File: src/rtl/conv_window_gen_if.sv
// -----------------------------------------------------------------------------
// conv_window_gen_if
// Groups the pixel input stream and the window output stream of the
// convolution window generator.
//
// Handshake: in_valid/in_pixel is a valid-only stream. The pixel is accepted
// on every rising clock edge where in_valid is high, and there is no ready
// signal. On the output side, out_valid marks the single cycle in which
// window/out_row/out_col/frame_done describe a complete in-image window.
// The consumer must take it in that cycle.
//
// Signals:
//   in_valid   - pixel on in_pixel is valid this cycle
//   in_pixel   - raster-order pixel, BIT_WIDTH bits
//   out_valid  - window holds a complete in-image window
//   window     - packed K x K window, element (r,c) at (r*K+c)*BIT_WIDTH
//   out_row    - image row of the window's bottom-right pixel
//   out_col    - image column of the window's bottom-right pixel
//   frame_done - pulses together with the last window of a frame
// Modports: master = pixel source / window sink, slave = generator.
// -----------------------------------------------------------------------------
interface conv_window_gen_if #(
  parameter int COL       = 5,
  parameter int ROW       = 5,
  parameter int K         = 3,
  parameter int BIT_WIDTH = 8
);
  localparam int CW = (COL > 1) ? $clog2(COL) : 1;
  localparam int RW = (ROW > 1) ? $clog2(ROW) : 1;

  logic                       in_valid;
  logic [BIT_WIDTH-1:0]       in_pixel;
  logic                       out_valid;
  logic [K*K*BIT_WIDTH-1:0]   window;
  logic [RW-1:0]              out_row;
  logic [CW-1:0]              out_col;
  logic                       frame_done;

  modport master (
    output in_valid, in_pixel,
    input  out_valid, window, out_row, out_col, frame_done
  );

  modport slave (
    input  in_valid, in_pixel,
    output out_valid, window, out_row, out_col, frame_done
  );
endinterface

File: src/rtl/conv_window_gen.sv
// -----------------------------------------------------------------------------
// conv_window_gen
// Consumes a raster-order pixel stream and presents a K x K sliding window.
// K-1 image rows are held in COL-deep shift delay lines that advance only on
// accepted pixels. A K x K register array holds the window. Row and column
// counters track the position of the incoming pixel. out_valid is raised one
// cycle after a pixel whose window lies fully inside the image.
//
// Ports:
//   clk - system clock, rising edge
//   rst - asynchronous active-high reset
//   io  - conv_window_gen_if.slave (pixel stream in, window stream out)
// -----------------------------------------------------------------------------
module conv_window_gen #(
  parameter int COL       = 5,
  parameter int ROW       = 5,
  parameter int K         = 3,
  parameter int BIT_WIDTH = 8
) (
  input  logic                 clk,
  input  logic                 rst,
  conv_window_gen_if.slave     io
);

  localparam int CW = (COL > 1) ? $clog2(COL) : 1;
  localparam int RW = (ROW > 1) ? $clog2(ROW) : 1;

  logic [CW-1:0]        col_cnt_q, col_cnt_d;
  logic [RW-1:0]        row_cnt_q, row_cnt_d;
  logic [RW-1:0]        out_row_q, out_row_d;
  logic [CW-1:0]        out_col_q, out_col_d;
  logic                 out_valid_q, out_valid_d;
  logic                 frame_done_q, frame_done_d;
  logic [BIT_WIDTH-1:0] win_q [K][K];
  logic [BIT_WIDTH-1:0] win_d [K][K];
  // Line i feeds line i+1; element COL-1 is the oldest pixel of each line.
  logic [BIT_WIDTH-1:0] line_q [K-1][COL];
  logic [K*K*BIT_WIDTH-1:0] window_packed;

  logic col_last;
  logic row_last;
  logic in_image;

  assign col_last = (col_cnt_q == CW'(COL - 1));
  assign row_last = (row_cnt_q == RW'(ROW - 1));
  // Suppresses both the first K-1 rows and the row-wrap windows.
  assign in_image = (row_cnt_q >= RW'(K - 1)) && (col_cnt_q >= CW'(K - 1));

  always_comb begin
    col_cnt_d    = col_cnt_q;
    row_cnt_d    = row_cnt_q;
    out_row_d    = out_row_q;
    out_col_d    = out_col_q;
    out_valid_d  = 1'b0;
    frame_done_d = 1'b0;
    win_d        = win_q;

    if (io.in_valid) begin
      if (col_last) begin
        col_cnt_d = '0;
        row_cnt_d = row_last ? '0 : row_cnt_q + RW'(1);
      end else begin
        col_cnt_d = col_cnt_q + CW'(1);
      end

      for (int r = 0; r < K; r++) begin
        for (int c = 0; c < K - 1; c++) begin
          win_d[r][c] = win_q[r][c+1];
        end
      end
      // New right-hand column: the oldest line sits on top, the live pixel at the bottom.
      for (int r = 0; r < K - 1; r++) begin
        win_d[r][K-1] = line_q[K-2-r][COL-1];
      end
      win_d[K-1][K-1] = io.in_pixel;

      out_row_d    = row_cnt_q;
      out_col_d    = col_cnt_q;
      out_valid_d  = in_image;
      frame_done_d = in_image && col_last && row_last;
    end
  end

  always_ff @(posedge clk or posedge rst) begin
    if (rst) begin
      col_cnt_q    <= '0;
      row_cnt_q    <= '0;
      out_row_q    <= '0;
      out_col_q    <= '0;
      out_valid_q  <= 1'b0;
      frame_done_q <= 1'b0;
      for (int r = 0; r < K; r++) begin
        for (int c = 0; c < K; c++) begin
          win_q[r][c] <= '0;
        end
      end
    end else begin
      col_cnt_q    <= col_cnt_d;
      row_cnt_q    <= row_cnt_d;
      out_row_q    <= out_row_d;
      out_col_q    <= out_col_d;
      out_valid_q  <= out_valid_d;
      frame_done_q <= frame_done_d;
      win_q        <= win_d;
    end
  end

  // Line storage is not reset. After a reset, the counters force K-1 full
  // rows of fresh pixels through the lines before any window is flagged valid.
  always_ff @(posedge clk) begin
    if (io.in_valid) begin
      for (int i = 0; i < K - 1; i++) begin
        line_q[i][0] <= (i == 0) ? io.in_pixel : line_q[i-1][COL-1];
        for (int j = 1; j < COL; j++) begin
          line_q[i][j] <= line_q[i][j-1];
        end
      end
    end
  end

  always_comb begin
    window_packed = '0;
    for (int r = 0; r < K; r++) begin
      for (int c = 0; c < K; c++) begin
        window_packed[(r*K+c)*BIT_WIDTH +: BIT_WIDTH] = win_q[r][c];
      end
    end
  end

  assign io.out_valid  = out_valid_q;
  assign io.frame_done = frame_done_q;
  assign io.out_row    = out_row_q;
  assign io.out_col    = out_col_q;
  assign io.window     = window_packed;

endmodule

File: src/flat_wrapper.sv
// flat-port wrapper written by rule: the top's interface ports become plain ports
module conv_window_gen_flat 
#(
  parameter int COL       = 5,
  parameter int ROW       = 5,
  parameter int K         = 3,
  parameter int BIT_WIDTH = 8
)
  (clk, rst, io_in_valid, io_in_pixel, io_out_valid, io_window, io_out_row, io_out_col, io_frame_done);
  conv_window_gen_if #(.COL(COL), .ROW(ROW), .K(K), .BIT_WIDTH(BIT_WIDTH)) io_i ();
  input  logic clk;
  input  logic rst;
  input wire logic [$bits(io_i.in_valid)-1:0] io_in_valid;
  input wire logic [$bits(io_i.in_pixel)-1:0] io_in_pixel;
  output wire logic [$bits(io_i.out_valid)-1:0] io_out_valid;
  output wire logic [$bits(io_i.window)-1:0] io_window;
  output wire logic [$bits(io_i.out_row)-1:0] io_out_row;
  output wire logic [$bits(io_i.out_col)-1:0] io_out_col;
  output wire logic [$bits(io_i.frame_done)-1:0] io_frame_done;
  assign io_i.in_valid = io_in_valid;
  assign io_i.in_pixel = io_in_pixel;
  assign io_out_valid = io_i.out_valid;
  assign io_window = io_i.window;
  assign io_out_row = io_i.out_row;
  assign io_out_col = io_i.out_col;
  assign io_frame_done = io_i.frame_done;
  conv_window_gen #(.COL(COL), .ROW(ROW), .K(K), .BIT_WIDTH(BIT_WIDTH)) u_core (.clk(clk), .rst(rst), .io(io_i));
endmodule
File: config.mk
export PLATFORM = ihp-sg13g2
export DESIGN_NAME = conv_window_gen_flat
export DESIGN_NICKNAME = d
export VERILOG_FILES = /design/src/rtl/conv_window_gen_if.sv /design/src/rtl/conv_window_gen.sv /design/src/flat_wrapper.sv
export SDC_FILE = /design/constraint.sdc
export NUM_CORES = 1
export LEC_CHECK = 0
export ABC_CLOCK_PERIOD_IN_PS = 2350
export BUFFER_PORTS_ARGS = -buffer_cell sg13g2_buf_1
export CORE_MARGIN = 24
export CORE_UTILIZATION = 50
export CTS_BUF_LIST = sg13g2_buf_8
export CTS_CLUSTER_SIZE = 6
export DETAILED_ROUTE_END_ITERATION = 10
export HOLD_SLACK_MARGIN = 0.12
export PLACE_DENSITY = 0.74
export SLEW_MARGIN = 30
export SYNTH_ARGS = -nofsm -noshare
export SYNTH_HDL_FRONTEND = slang
export SYNTH_SLANG_ARGS = --single-unit
File: constraint.sdc
create_clock -name clk -period 2.35 [get_ports clk]
set_clock_uncertainty 0.05 [all_clocks]
set_input_delay 0.235 -clock clk [delete_from_list [all_inputs] [get_ports clk]]
set_output_delay 0.235 -clock clk [all_outputs]
set_load 0.005 [all_outputs]
File: ihp-sg13g2_excerpts/config.mk
# Excerpt of ihp-sg13g2/config.mk
# The design's config.mk overrides what is set with ?=.
export DONT_USE_CELLS += \
sg13g2_lgcp_1 \
sg13g2_sighold \
sg13g2_slgcp_1 \
sg13g2_dfrbp_2
export IO_PLACER_V ?= Metal2
export IO_PLACER_H ?= Metal3
export MIN_ROUTING_LAYER    ?= Metal2
export MAX_ROUTING_LAYER    ?= Metal5
File: ihp-sg13g2_excerpts/tech.lef
# Excerpt of ihp-sg13g2/lef/sg13g2_tech.lef
LAYER Metal2
  TYPE ROUTING ;
  DIRECTION VERTICAL ;
  PITCH 0.48 ;
  WIDTH 0.20 ;
END Metal2
LAYER Metal3
  TYPE ROUTING ;
  DIRECTION HORIZONTAL ;
  PITCH 0.42 ;
  WIDTH 0.20 ;
END Metal3
LAYER Metal4
  TYPE ROUTING ;
  DIRECTION VERTICAL ;
  PITCH 0.48 ;
  WIDTH 0.20 ;
END Metal4
LAYER Metal5
  TYPE ROUTING ;
  DIRECTION HORIZONTAL ;
  PITCH 0.42 ;
  WIDTH 0.20 ;
END Metal5
# Excerpt of ihp-sg13g2/lef/sg13g2_stdcell.lef
SITE CoreSite
  CLASS CORE ;
  SIZE 0.48 BY 3.78 ;
END CoreSite
File: ihp-sg13g2_excerpts/setRC.tcl
# Excerpt of ihp-sg13g2/setRC.tcl
# Resistance in kohm and capacitance in pF, per um of wire. Final timing uses extracted values instead.
set_layer_rc -layer Metal2 -resistance 2.53519E-03 -capacitance 1.69121E-04
set_layer_rc -layer Metal3 -resistance 1.54329E-03 -capacitance 1.82832E-04
set_layer_rc -layer Metal4 -resistance 6.31424E-04 -capacitance 1.66454E-04
set_layer_rc -layer Metal5 -resistance 6.84051E-04 -capacitance 8.57431E-05
set_wire_rc -signal -resistance 2.07259E-03 -capacitance 1.73072E-04
set_wire_rc -clock -resistance 2.48603E-03 -capacitance 1.44812E-04
File: ihp-sg13g2_excerpts/cells.lib
/* Parts of the Liberty data used for synthesis and timing (excerpt, values as in the source). It
   holds, for a selection of cell families, the type with the most total area after synthesis (run
   1). Some cells of the worst setup path after layout (run 1) are included. Some of that path's
   arcs have their delay table, in full. Where several tables fit an arc's edges, the slowest sets
   its delay; tables that set no delay on this path are left out. Other cells, attributes and tables
   are omitted. */
/* ihp-sg13g2/lib/sg13g2_stdcell_typ_1p20V_25C.lib */
library (sg13g2_stdcell_typ_1p20V_25C) {
  delay_model : table_lookup;
  capacitive_load_unit (1,pf);
  leakage_power_unit : "1pW";
  time_unit : "1ns";
  voltage_unit : "1V";
  nom_temperature : 25;
  nom_voltage : 1.2;
  operating_conditions (sg13g2_stdcell_typ_1p20V_25C) {
    process : 1;
    temperature : 25;
    voltage : 1.2;
  }
  lu_table_template (TIMING_DELAY_7x7ds1) {
    variable_1 : input_net_transition;
    variable_2 : total_output_net_capacitance;
  }
  cell (sg13g2_buf_1) {
    area : 7.2576;
    pin (X) {
      direction : "output";
      function : "A";
      max_capacitance : 0.3;
      timing () {
        related_pin : "A";
        timing_sense : positive_unate;
        timing_type : combinational;
        cell_rise (TIMING_DELAY_7x7ds1) {
          index_1 ("0.0186, 0.0966, 0.174, 0.3294, 0.6408, 1.263, 2.5074");
          index_2 ("0.001, 0.0234, 0.039, 0.0648, 0.108, 0.18, 0.3");
          values ( \
            "0.0497009, 0.115315, 0.158891, 0.230819, 0.350969, 0.551218, 0.884669", \
            "0.0829743, 0.149228, 0.192875, 0.26469, 0.385024, 0.585176, 0.91895", \
            "0.103788, 0.170779, 0.214343, 0.286279, 0.406452, 0.606907, 0.940268", \
            "0.132908, 0.202704, 0.246186, 0.317797, 0.437829, 0.63809, 0.971759", \
            "0.172056, 0.249008, 0.292117, 0.363637, 0.483223, 0.683356, 1.01661", \
            "0.224761, 0.315172, 0.358203, 0.429152, 0.5489, 0.747993, 1.08054", \
            "0.295565, 0.406667, 0.45348, 0.525325, 0.64542, 0.845755, 1.1786" \
          );
        }
      }
    }
    pin (A) {
      direction : "input";
      capacitance : 0.00226339;
    }
  }
  cell (sg13g2_buf_8) {
    area : 23.5872;
    cell_leakage_power : 692.69;
    pin (X) {
      direction : "output";
      function : "A";
      max_capacitance : 2.4;
      timing () {
        related_pin : "A";
        timing_sense : positive_unate;
        timing_type : combinational;
        cell_rise (TIMING_DELAY_7x7ds1) {
          index_1 ("0.0186, 0.0966, 0.174, 0.3294, 0.6408, 1.263, 2.5074");
          index_2 ("0.001, 0.1872, 0.312, 0.5184, 0.864, 1.44, 2.4");
          values ( \
            "0.0558704, 0.128711, 0.172578, 0.244419, 0.365035, 0.565099, 0.898737", \
            "0.0936785, 0.167695, 0.211413, 0.283443, 0.403843, 0.604508, 0.938082", \
            "0.118276, 0.194256, 0.23788, 0.309986, 0.430223, 0.630608, 0.964049", \
            "0.153844, 0.234287, 0.277558, 0.348997, 0.468887, 0.668695, 1.00243", \
            "0.202884, 0.292883, 0.335451, 0.406911, 0.526009, 0.725633, 1.05896", \
            "0.269509, 0.377137, 0.419155, 0.489546, 0.608051, 0.806617, 1.13888", \
            "0.359444, 0.487487, 0.536873, 0.606497, 0.725066, 0.923544, 1.25452" \
          );
        }
      }
    }
    pin (A) {
      direction : "input";
      capacitance : 0.00856578;
    }
  }
  cell (sg13g2_dfrbpq_1) {
    area : 48.9888;
    cell_leakage_power : 510.516;
    pin (Q) {
      direction : "output";
      function : "IQ";
      max_capacitance : 0.3;
    }
    pin (CLK) {
      direction : "input";
      capacitance : 0.00276968;
    }
    pin (D) {
      direction : "input";
      capacitance : 0.00141962;
    }
    pin (RESET_B) {
      direction : "input";
      capacitance : 0.00508666;
    }
    ff (IQ,IQN) {
      clear : "RESET_B'";
      clocked_on : "CLK";
      next_state : "D";
    }
  }
  cell (sg13g2_mux2_1) {
    area : 18.144;
    cell_leakage_power : 246.339;
    pin (X) {
      direction : "output";
      function : "(!S*A0)+(S*A1)";
      max_capacitance : 0.3;
      timing () {
        related_pin : "S";
        timing_sense : negative_unate;
        timing_type : combinational;
        when : "(A0 * !A1)";
        cell_fall (TIMING_DELAY_7x7ds1) {
          index_1 ("0.0186, 0.0966, 0.174, 0.3294, 0.6408, 1.263, 2.5074");
          index_2 ("0.001, 0.0234, 0.039, 0.0648, 0.108, 0.18, 0.3");
          values ( \
            "0.138607, 0.204684, 0.240811, 0.299048, 0.395457, 0.555442, 0.821987", \
            "0.171992, 0.237997, 0.274246, 0.332492, 0.428918, 0.58914, 0.855724", \
            "0.193266, 0.259153, 0.295551, 0.353757, 0.450214, 0.610351, 0.876965", \
            "0.223782, 0.289763, 0.326061, 0.384371, 0.480781, 0.640974, 0.90745", \
            "0.268417, 0.334422, 0.370815, 0.429111, 0.525507, 0.685743, 0.952196", \
            "0.330238, 0.396961, 0.433315, 0.491585, 0.588106, 0.748273, 1.01484", \
            "0.412935, 0.481315, 0.517845, 0.576458, 0.672935, 0.833431, 1.0999" \
          );
        }
      }
    }
    pin (A0) {
      direction : "input";
      capacitance : 0.00278055;
    }
    pin (A1) {
      direction : "input";
      capacitance : 0.00288461;
    }
    pin (S) {
      direction : "input";
      capacitance : 0.00505031;
    }
  }
}
# The excerpt's cells in the synthesized netlist (run 1)
synth_cells_by_type:
  columns: ["cell", "count", "area_um2"]
  rows:
  - ["dfrbpq_1", 166, 8132.1]
  - ["mux2_1", 158, 2866.8]
  - ["buf_8", 18, 424.6]
  - ["other types (18)", 35, 353.8]
  - ["all cells", 377, 11777.3]

# Cell delays on the worst setup path of the routed design (run 1)
# With extracted wires. A load is pins plus wire; the timer also models wire resistance, so a delay can differ from the table's value at that load.
layout_launch:
  kind: "input -> register"
  input_arrival_ns: 0.2350
layout_arcs:
  columns: ["cell", "arc", "edge_in_out", "wire_delay_in_ns", "in_slew_ns", "load_cap_pF", "arc_delay_ns", "out_arrival_ns"]
  rows:
  - ["buf_1", "A -> X", "rise -> rise", 0.0000, 0.0001, 0.0480, 0.1752, 0.4102]
  - ["buf_8", "A -> X", "rise -> rise", 0.0012, 0.2000, 0.0433, 0.1414, 0.5528]
  - ["buf_1", "A -> X", "rise -> rise", 0.0010, 0.0413, 0.0429, 0.1790, 0.7328]
  - ["buf_1", "A -> X", "rise -> rise", 0.0008, 0.1796, 0.0515, 0.2498, 0.9835]
  - ["mux2_1", "S -> X", "rise -> fall", 0.0005, 0.2143, 0.0045, 0.2115, 1.1955]
layout_capture:
  arrival_ns: 1.1956
  required_ns: 2.4807
  setup_slack_ns: 1.2851

==> flow_metrics.env, run 1 <==
export IMPL_yosysMostFrequentCell="dfrbpq_1"
export IMPL_drtAntennaViolNets=0
export IMPL_worstPathArrival_ps=1200
export IMPL_syn_to_final_growth_pct=20.60
export IMPL_cts_clk_slew_worst_paths_ps=30
export IMPL_routed_via_density=5.383
export IMPL_synth_cells=377
export IMPL_start_util_pct=52.17
export IMPL_post_cts_setup_buffer_count=0
export IMPL_tapcell_inserted=0
export IMPL_grt_max_degree=17
export IMPL_layout_cells_non_filler=635
export IMPL_synthTopCellsByCount="166 x dfrbpq_1, 158 x mux2_1, 18 x buf_8, 7 x inv_1, 6 x o21ai_1"
export IMPL_ys_ff_latch=166
export IMPL_syn_avg_cell_area_um2=31.24
export IMPL_dieArea_um2=40590
export IMPL_hp_class="in2reg"
export IMPL_drv_fanout=1
export IMPL_setup_viol=0
export IMPL_fin_crit_sh_pct=45.31
export IMPL_cp_required_ps=2480
export IMPL_seq_area_frac_synth_pct=69.05
export IMPL_crit_buf_inv=4
export IMPL_drive_gt1_share_pct=8.661
export IMPL_port_buffers=90
export IMPL_path_delay_family="buffers and inverters"
export IMPL_grt_pass1_vias=3918
export IMPL_cts_tree="built"
export IMPL_crit_path_top_delay_cell="buf_1"
export IMPL_synth_distinct_cells=21
export IMPL_overflow=0
export IMPL_drtIter0Drc=138
export IMPL_yosysWarnings=1
export IMPL_clock_root_buffer="buf_8"
export IMPL_dp_cells=572
export IMPL_violations="fanout limit"
export IMPL_core_area_um2=22570
export IMPL_rsz0062_at_grt="no"
export IMPL_status="complete, but fails checks"
export IMPL_insertedDiodeCount=0
export IMPL_drt_first_pass_iters=4
export IMPL_grt_use_total_pct=5.808
export IMPL_synth_area_leaders="dfrbpq_1 69%, mux2_1 24%, buf_8 3.6%"
export IMPL_die_x_um=201.5
export IMPL_cellLeakagePower_nw=633.2
export IMPL_post_cts_resize_count=0
export IMPL_crit_path_frequent_cell="buf_1"
export IMPL_holdBufCountCts=8
export IMPL_fin_worst_hold_slack_ps=227.3
export IMPL_crit_chain="buf_1, buf_8, buf_1, buf_1, mux2_1"
export IMPL_ios=91
export IMPL_fin_setup_tns_ps=0
export IMPL_vias=3418
export IMPL_wl_mm=16.73
export IMPL_yosysTopAreaCellShare_pct=69.05
export IMPL_synth_area_um2=11780
export IMPL_clk_latency_ps=300
export IMPL_yosys_area_top_type="dfrbpq_1"
export IMPL_start_kind="input pin"
export IMPL_rows=39
export IMPL_synth_ff_type="dfrbpq_1"
export IMPL_power_density_nw_per_um2=615.4
export IMPL_dpl_hpwl_mm=12.17
export IMPL_max_stage_delay_ps=250
export IMPL_die_h_um=201.5
export IMPL_post_route_util_pct=62.92
export IMPL_fin_area_um2=14200
export IMPL_clockBufferDepth=3
export IMPL_path_max_fanout=8
export IMPL_max_freq_mhz=939.1
export IMPL_grt_first_pass_wirelength_mm=26.53
export IMPL_nets=642
export IMPL_critPathCaptureType="flip-flop"
export IMPL_fin_crit_ps=1065
export IMPL_antenna_found_initial=0
export IMPL_path_class="in2reg"
export IMPL_slew_violations=0
export IMPL_place_gp_congestion=0.5224
export IMPL_clock_sinks=166
export IMPL_cts_htree_levels=5
export IMPL_relSlewSlack_pct=90.51
export IMPL_hold_violations=0
export IMPL_maxCapViolations=0
export IMPL_wl_per_cell_um=26.35
export IMPL_numCtsBuffers=49
export IMPL_irDropWorstVdd_mv=10.44
export IMPL_drc_errors=0
export IMPL_placed_area_um2=12880
export IMPL_tightest_slew_ps=238.0
[cells in the final DEF (no fill, tap or decap), types with 2 or more instances in the layout]
cell           count
dfrbpq_1         166
mux2_1           158
buf_1            130
tiehi             80
buf_8             50
inv_1             13
dlygate4sd3_1      8
o21ai_1            6
buf_2              4
a21oi_1            3
nand2b_1           2
nand2_1            2
xnor2_1            2
nor2b_1            2
[area by class of cell]
type,count,area [um2]
Multi-Input combinational cell,184,3130
Fill cell,1025,8370
Inverter,7,38.10
Clock buffer,49,1156
Sequential cell,166,8132
Clock inverter,6,32.66
Tie cell,80,580.6
Timing Repair Buffer,143,1134
[state kept, by name, indices dropped and copies added, names as in the netlist]
| signal | flops |
|---|---|
| u_core.io.out_col | 3 |
| u_core.io.out_valid | 1 |
| u_core.io.window | 72 |
| u_core.line_q | 80 |
| u_core.row_cnt_q | 3 |
| u_core.col_cnt_q | 3 |
| u_core.io.frame_done | 1 |
| u_core.io.out_row | 3 |
[path summary, 6_finish.rpt]
path / from / end / slack [ps] / cells after the start
max in group asynchronous: rst / u_core.io.window[42] / 1530 / 4
max: io_in_valid / u_core.io.window[37] / 1290 / 5
min in group asynchronous: rst / u_core.io.window[71] / 240 / 2
min: io_in_valid / u_core.io.out_col[2] / 230 / 2
min reg2reg: u_core.io.out_col[0] / u_core.io.out_col[0] / 240 / 2
max reg2reg: u_core.col_cnt_q[1] / u_core.row_cnt_q[1] / 1420 / 3
[report_power, final]
group | internal (mW) | switching (mW)
Combinational | 0.629 | 0.359
Clock | 1.53 | 0.810
Sequential | 5.04 | 0.371
[per-stage QoR]
stage | power, mW | worst slack [ps]
3_5_place_dp | 6.459 | 966.6
4_1_cts | 8.836 | 1283
2_1_floorplan | 5.992 | 369.1
3_3_place_gp | 6.398 | 1010
5_1_grt | 9.131 | 1238
6_report | 8.740 | 1285
[kinds of logic (layout without fill, tap and decap cells)]
family                    after synthesis  count (layout)  synth area share (%)
xor gates and xnor gates                2               2                0.2465
AOI/OAI and AO/OA                      10              10                0.8011
and+or+nand+nor                        14              14                 1.186
muxes                                 158             158                 24.34
buffers and inverters                  26             205                 4.314
DFF                                   166             166                 69.05
other                                   1              80               0.06162
[per-layer routing]
layer	vias up	routed length [um]	global-route usage (%)
Metal1	1904	-	-
Metal4	0	68	0
Metal3	18	7541	9.384
Metal2	1496	9124	14.38
Metal5	-	0	0
No activity file was read; power rests on OpenSTA's default activity.
==> run 2, diff against run 1 <==
ABC_CLOCK_PERIOD_IN_PS = 1050   (was 2350)
clock period = 1.05 ns   (was 2.35 ns; I/O delays follow)
==> run 2 against run 1 <==
  * The flow still finishes with violations (fanout limit)
  * Final cell count rose by 0.79%
  * Sequential cell count did not move
  * Core utilization increased by 1.2 points
  * Total power is 120% higher
  * Critical path depth stayed put
  * Register-to-register slack worse by 1300 ps
  * Final area rose by 1.9%
  * Largest cell class unchanged
  * Routed wire length down 2.0%
  * Critical path type unchanged
  * Sequential power rose by 120%
  * Global-route usage decreased by 0.14 points
==> flow_metrics.env, run 2 (synthesized netlist as in run 1, its figures left out) <==
export IMPL_drc_errors=0
export IMPL_power_total_mw=19.58
export IMPL_grt_max_degree=17
export IMPL_largest_register_ffs=80
export IMPL_core_area_um2=22570
export IMPL_p_comb_share_pct=11.5
export IMPL_p_int_mw=16.16
export IMPL_wl_mm=16.41
export IMPL_final_common_cell="dfrbpq_1"
export IMPL_dieArea_um2=40590
export IMPL_die_x_um=201.5
export IMPL_drtIter0Drc=123
export IMPL_top_register="u_core.line_q"
export IMPL_syn_to_final_growth_pct=22.85
export IMPL_fillers=1002
export IMPL_hp_class="reg2reg"
export IMPL_vias=3409
export IMPL_violations="fanout limit"
export IMPL_clockBufferDepth=3
export IMPL_path_delay_family="buffers and inverters"
export IMPL_clock_root_buffer="buf_8"
export IMPL_fin_worst_hold_slack_ps=240.3
export IMPL_layout_common_cells="166 x dfrbpq_1, 158 x mux2_1, 110 x buf_1"
export IMPL_tapcell_inserted=0
export IMPL_cts_htree_levels=5
export IMPL_status="complete, but fails checks"
export IMPL_fin_setup_tns_ps=0
export IMPL_drtAntennaViolNets=0
export IMPL_max_stage_delay_ps=350
export IMPL_crit_buf_inv=4
export IMPL_holdBufCountCts=9
export IMPL_grt_use_total_pct=5.672
export IMPL_port_buffers=90
export IMPL_start_util_pct=52.17
export IMPL_routed_via_density=5.327
export IMPL_grt_pass1_vias=3865
export IMPL_insertedDiodeCount=0
export IMPL_rsz0062_at_grt="no"
export IMPL_drv_fanout=1
export IMPL_dpl_hpwl_mm=12.11
export IMPL_crit_path_frequent_cell="buf_1"
export IMPL_cts_clk_slew_worst_paths_ps=30
export IMPL_cts_tree="built"
export IMPL_clkPwrFrac_pct=26.7
export IMPL_crit_chain="dlygate4sd3_1, buf_1, buf_2, buf_1, mux2_1"
export IMPL_path_max_fanout=8
export IMPL_drive_gt1_share_pct=12.34
export IMPL_drt_first_pass_iters=4
export IMPL_critPathCaptureType="flip-flop"
export IMPL_post_cts_resize_count=0
export IMPL_setup_viol=0
export IMPL_fin_crit_ps=1015
export IMPL_irDropWorstVdd_mv=11.38
export IMPL_tightest_slew_ps=224.7
export IMPL_path_class="in2reg"
export IMPL_numCtsBuffers=49
export IMPL_slew_violations=0
export IMPL_relSlewSlack_pct=91.04
export IMPL_hold_violations=0
export IMPL_max_freq_mhz=984.9
export IMPL_rows=39
export IMPL_ios=91
export IMPL_crit_path_top_delay_cell="dlygate4sd3_1"
export IMPL_power_density_nw_per_um2=1353
export IMPL_worstPathArrival_ps=1150
export IMPL_fin_crit_sh_pct=96.70
export IMPL_cellLeakagePower_nw=626.7
export IMPL_wl_per_cell_um=25.63
export IMPL_antenna_found_initial=0
export IMPL_start_kind="input pin"
export IMPL_die_h_um=201.5
export IMPL_nets=647
export IMPL_grt_first_pass_wirelength_mm=26.01
export IMPL_clk_latency_ps=300
export IMPL_overflow=0
export IMPL_post_cts_setup_buffer_count=0
export IMPL_place_gp_congestion=0.5273
export IMPL_pwr_share_seq_pct=61.8
export IMPL_cp_required_ps=1180
export IMPL_switching_share_pct=17.45
export IMPL_clock_sinks=166
export IMPL_r2r_slack_ps=140
export IMPL_switchingPower_mw=3.416
export IMPL_maxCapViolations=0
## run 2: changes by cell type in the layout (fill, tap and decap cells not counted), sizes merged
cell and delta:
dlygate4sd3 +2, buf +3
## run 2: final timing paths
kind,cells after the start,from,to
worst max register to register,3,u_core.col_cnt_q[1],u_core.row_cnt_q[1]
min in group asynchronous,4,rst,u_core.io.window[17]
worst max-delay path,5,io_in_valid,u_core.io.window[50]
worst min-delay path,2,u_core.io.out_col[0],u_core.io.out_col[0]
worst min register to register,2,u_core.io.out_col[0],u_core.io.out_col[0]
max in group asynchronous,5,rst,u_core.io.window[33]
## run 2: area by class of cell
class	count	area (um2)	area share, %
Inverter	7	43.55	0.3010
Tie cell	80	580.6	4.013
Timing Repair Buffer	148	1393	9.631
Clock inverter	6	32.66	0.2257
Clock buffer	49	1156	7.988
Multi-Input combinational cell	184	3130	21.63
Sequential cell	166	8132	56.21
## run 2: routing by layer
metal | global-route usage, % | vias up | wire length (um)
Metal3 | 9.074 | 11 | 7239
Metal4 | 0 | 0 | 58
Metal2 | 14.16 | 1486 | 9108
Metal5 | 0 | - | 0
Metal1 | - | 1912 | -
## run 2: worst reg2reg max path: cells and delay by family (launching register included)
family	cells	stage delay (ps)
and+or+nand+nor	2	390
DFF	1	220
xor gates and xnor gates	1	120
## run 2: power groups by stage
stage	clock [mW]	combinational, mW	sequential, mW
after floorplan	0	1.44	12.0
after global placement	0	2.24	12.1
after detailed placement	0	2.30	12.2
after CTS	5.32	2.33	12.1
after global routing	5.59	2.52	12.3
final	5.23	2.25	12.1
## run 2: through the flow
stage / setup slack [ps] / cell area, um2 / instances / utilization (%)
floorplan: 272.9 / 12360 / 456 / -
global placement: 103.7 / 13120 / 575 / 58.11
detailed placement: 75.94 / 13120 / 575 / 58.11
CTS: 45.62 / 14450 / 639 / 64.02
global route: 5.239 / 14470 / 640 / 64.09
finish: 34.70 / 14470 / 640 / 64.09
==> run 3, diff against run 2 <==
ABC_CLOCK_PERIOD_IN_PS = 900   (was 1050)
CORE_MARGIN = not set   (was 24)
PLACE_DENSITY = 0.77   (was 0.74)
clock period = 0.9 ns   (was 1.05 ns; I/O delays follow)
==> run 3 against run 2 <==
  * Setup slack better by 17 ps
  * The run still ends with fanout limit unresolved
  * Global-route usage rose by 0.86 points
  * Sequential power increased by 17%
  * Final area is 1.5% higher
  * Critical path type is now reg2reg
  * Non-clock buffer count rose by 5
  * Highest routed layer unchanged
==> flow_metrics.env, run 3 (synthesized netlist as in run 1, its figures left out) <==
export IMPL_power_density_nw_per_um2=1564
export IMPL_irDropWorstVdd_mv=16.71
export IMPL_post_route_util_pct=63.45
export IMPL_core_area_um2=23150
export IMPL_routed_via_density=5.423
export IMPL_layout_common_cells="166 x dfrbpq_1, 158 x mux2_1, 110 x buf_1"
export IMPL_grt_pass1_vias=3996
export IMPL_drc_errors=0
export IMPL_fin_crit_sh_pct=94.27
export IMPL_start_util_pct=50.87
export IMPL_die_h_um=188.5
export IMPL_clk_latency_ps=300
export IMPL_insertedDiodeCount=0
export IMPL_path_delay_family="simple AND/OR/NAND/NOR gates"
export IMPL_rows=40
export IMPL_nets=652
export IMPL_dpl_hpwl_mm=11.76
export IMPL_hold_violations=0
export IMPL_slew_violations=0
export IMPL_violations="fanout limit"
export IMPL_fin_worst_hold_slack_ps=164.0
export IMPL_grt_use_total_pct=6.529
export IMPL_wl_per_cell_um=25.70
export IMPL_max_freq_mhz=1179
export IMPL_ios=91
export IMPL_drt_first_pass_iters=4
export IMPL_crit_buf_inv=0
export IMPL_hp_start="io_in_valid"
export IMPL_max_stage_delay_ps=190
export IMPL_wl_metal4_um=152
export IMPL_r2r_slack_ps=50
export IMPL_antenna_found_initial=0
export IMPL_drive_gt1_share_pct=13.02
export IMPL_cts_clk_slew_worst_paths_ps=20
export IMPL_p_int_mw=18.91
export IMPL_pwr_share_seq_pct=61.5
export IMPL_crit_path_top_delay_cell="nand2b_1"
export IMPL_relSlewSlack_pct=90.88
export IMPL_critPathCaptureType="flip-flop"
export IMPL_critPathLaunch="u_core.col_cnt_q[1]"
export IMPL_p_comb_share_pct=11.9
export IMPL_start_kind="flip-flop"
export IMPL_clock_root_buffer="buf_8"
export IMPL_syn_to_final_growth_pct=24.73
export IMPL_clock_sinks=166
export IMPL_top_register="u_core.line_q"
export IMPL_rr_startpoint="u_core.col_cnt_q[1]"
export IMPL_fin_crit_ps=848.5
export IMPL_die_x_um=188.5
export IMPL_path_max_fanout=6
export IMPL_clkPwrFrac_pct=26.6
export IMPL_drv_fanout=1
export IMPL_cp_required_ps=1010
export IMPL_cts_tree="built"
export IMPL_switchingPower_mw=4.061
export IMPL_tightest_slew_ps=228.8
export IMPL_switching_share_pct=17.68
export IMPL_grt_max_degree=17
export IMPL_port_buffers=90
export IMPL_largest_register_ffs=80
export IMPL_worstPathArrival_ps=960
export IMPL_setup_viol=0
export IMPL_path_class="reg2reg"
export IMPL_final_common_cell="dfrbpq_1"
export IMPL_dieArea_um2=35520
export IMPL_tapcell_inserted=0
export IMPL_clockBufferDepth=3
export IMPL_status="complete, but fails checks"
export IMPL_wl_mm=16.58
export IMPL_drtIter0Drc=143
export IMPL_highest_layer="Metal4"
export IMPL_grt_first_pass_wirelength_mm=26.89
export IMPL_place_gp_congestion=0.5488
export IMPL_cellLeakagePower_nw=656.5
export IMPL_numCtsBuffers=49
export IMPL_crit_chain="nand2b_1, nor3_1, xnor2_1"
export IMPL_overflow=0
export IMPL_metal3WireLength_mm=6.935
export IMPL_drtAntennaViolNets=0
export IMPL_cts_htree_levels=5
export IMPL_hp_class="in2reg"
export IMPL_vias=3498
export IMPL_fin_setup_tns_ps=0
export IMPL_metal2Wirelength_mm=9.491
export IMPL_maxCapViolations=0
export IMPL_rsz0062_at_grt="no"
==> run 3: cell types whose count changed in the layout (fill, tap and decap cells not counted) <==
| cell | delta |
|---|---|
| buf_8 | +14 |
| buf_2 | -4 |
| buf_4 | -5 |
==> run 3: worst register-to-register path: stages (launching register included) <==
cell and delay (ps):
dfrbpq_1 170, nand2b_1 190, nor3_1 180, xnor2_1 130
==> run 3: per-stage QoR <==
| step | setup slack, ps | instance area, um2 | instances | power, mW |
|---|---|---|---|---|
| CTS | 53.30 | 14690 | 645 | 23.19 |
| global route | 13.77 | 14690 | 645 | 23.95 |
| finish | 51.55 | 14690 | 645 | 22.97 |
| global placement | 59.18 | 13340 | 580 | 16.77 |
| floorplan | 122.9 | 12360 | 456 | 15.63 |
| detailed placement | 16.61 | 13340 | 580 | 16.96 |
==> run 3: worst paths after layout <==
kind                            depth (start not counted)                    to
worst max-delay path                                    3   u_core.row_cnt_q[1]
worst min-delay path                                    5   u_core.col_cnt_q[0]
worst max register to register                          3   u_core.row_cnt_q[1]
worst min register to register                          1   u_core.line_q[1][6]
max in group asynchronous                               5  u_core.io.window[59]
min in group asynchronous                               4  u_core.io.out_col[0]
==> run 3: layout make-up <==
| cell class | count | area (um2) |
|---|---|---|
| Clock inverter | 6 | 32.66 |
| Fill cell | 1027 | 8462 |
| Timing Repair Buffer | 153 | 1615 |
| Inverter | 7 | 43.55 |
| Multi-Input combinational cell | 184 | 3130 |
| Tie cell | 80 | 580.6 |
| Sequential cell | 166 | 8132 |
| Clock buffer | 49 | 1156 |
==> run 3: what timing repair did <==
action	CTS	global route
hold buffers	10	0
resized for setup	0	0
setup buffers	0	0
endpoints found under the hold margin	27	0
==> run 3: power groups by stage <==
stage / registers, mW / logic (mW) / clock network, mW
6_report: 14.1 / 2.73 / 6.12
5_1_grt: 14.4 / 3.04 / 6.55
4_1_cts: 14.2 / 2.80 / 6.22
3_5_place_dp: 14.2 / 2.74 / 0
3_3_place_gp: 14.1 / 2.67 / 0
2_1_floorplan: 14.0 / 1.68 / 0
==> run 3: per-layer routing <==
layer | vias up | GRT usage (%)
Metal1 | 1922 | -
Metal2 | 1555 | 16.87
Metal3 | 21 | 9.911
Metal4 | 0 | 0.1507
Metal5 | - | 0
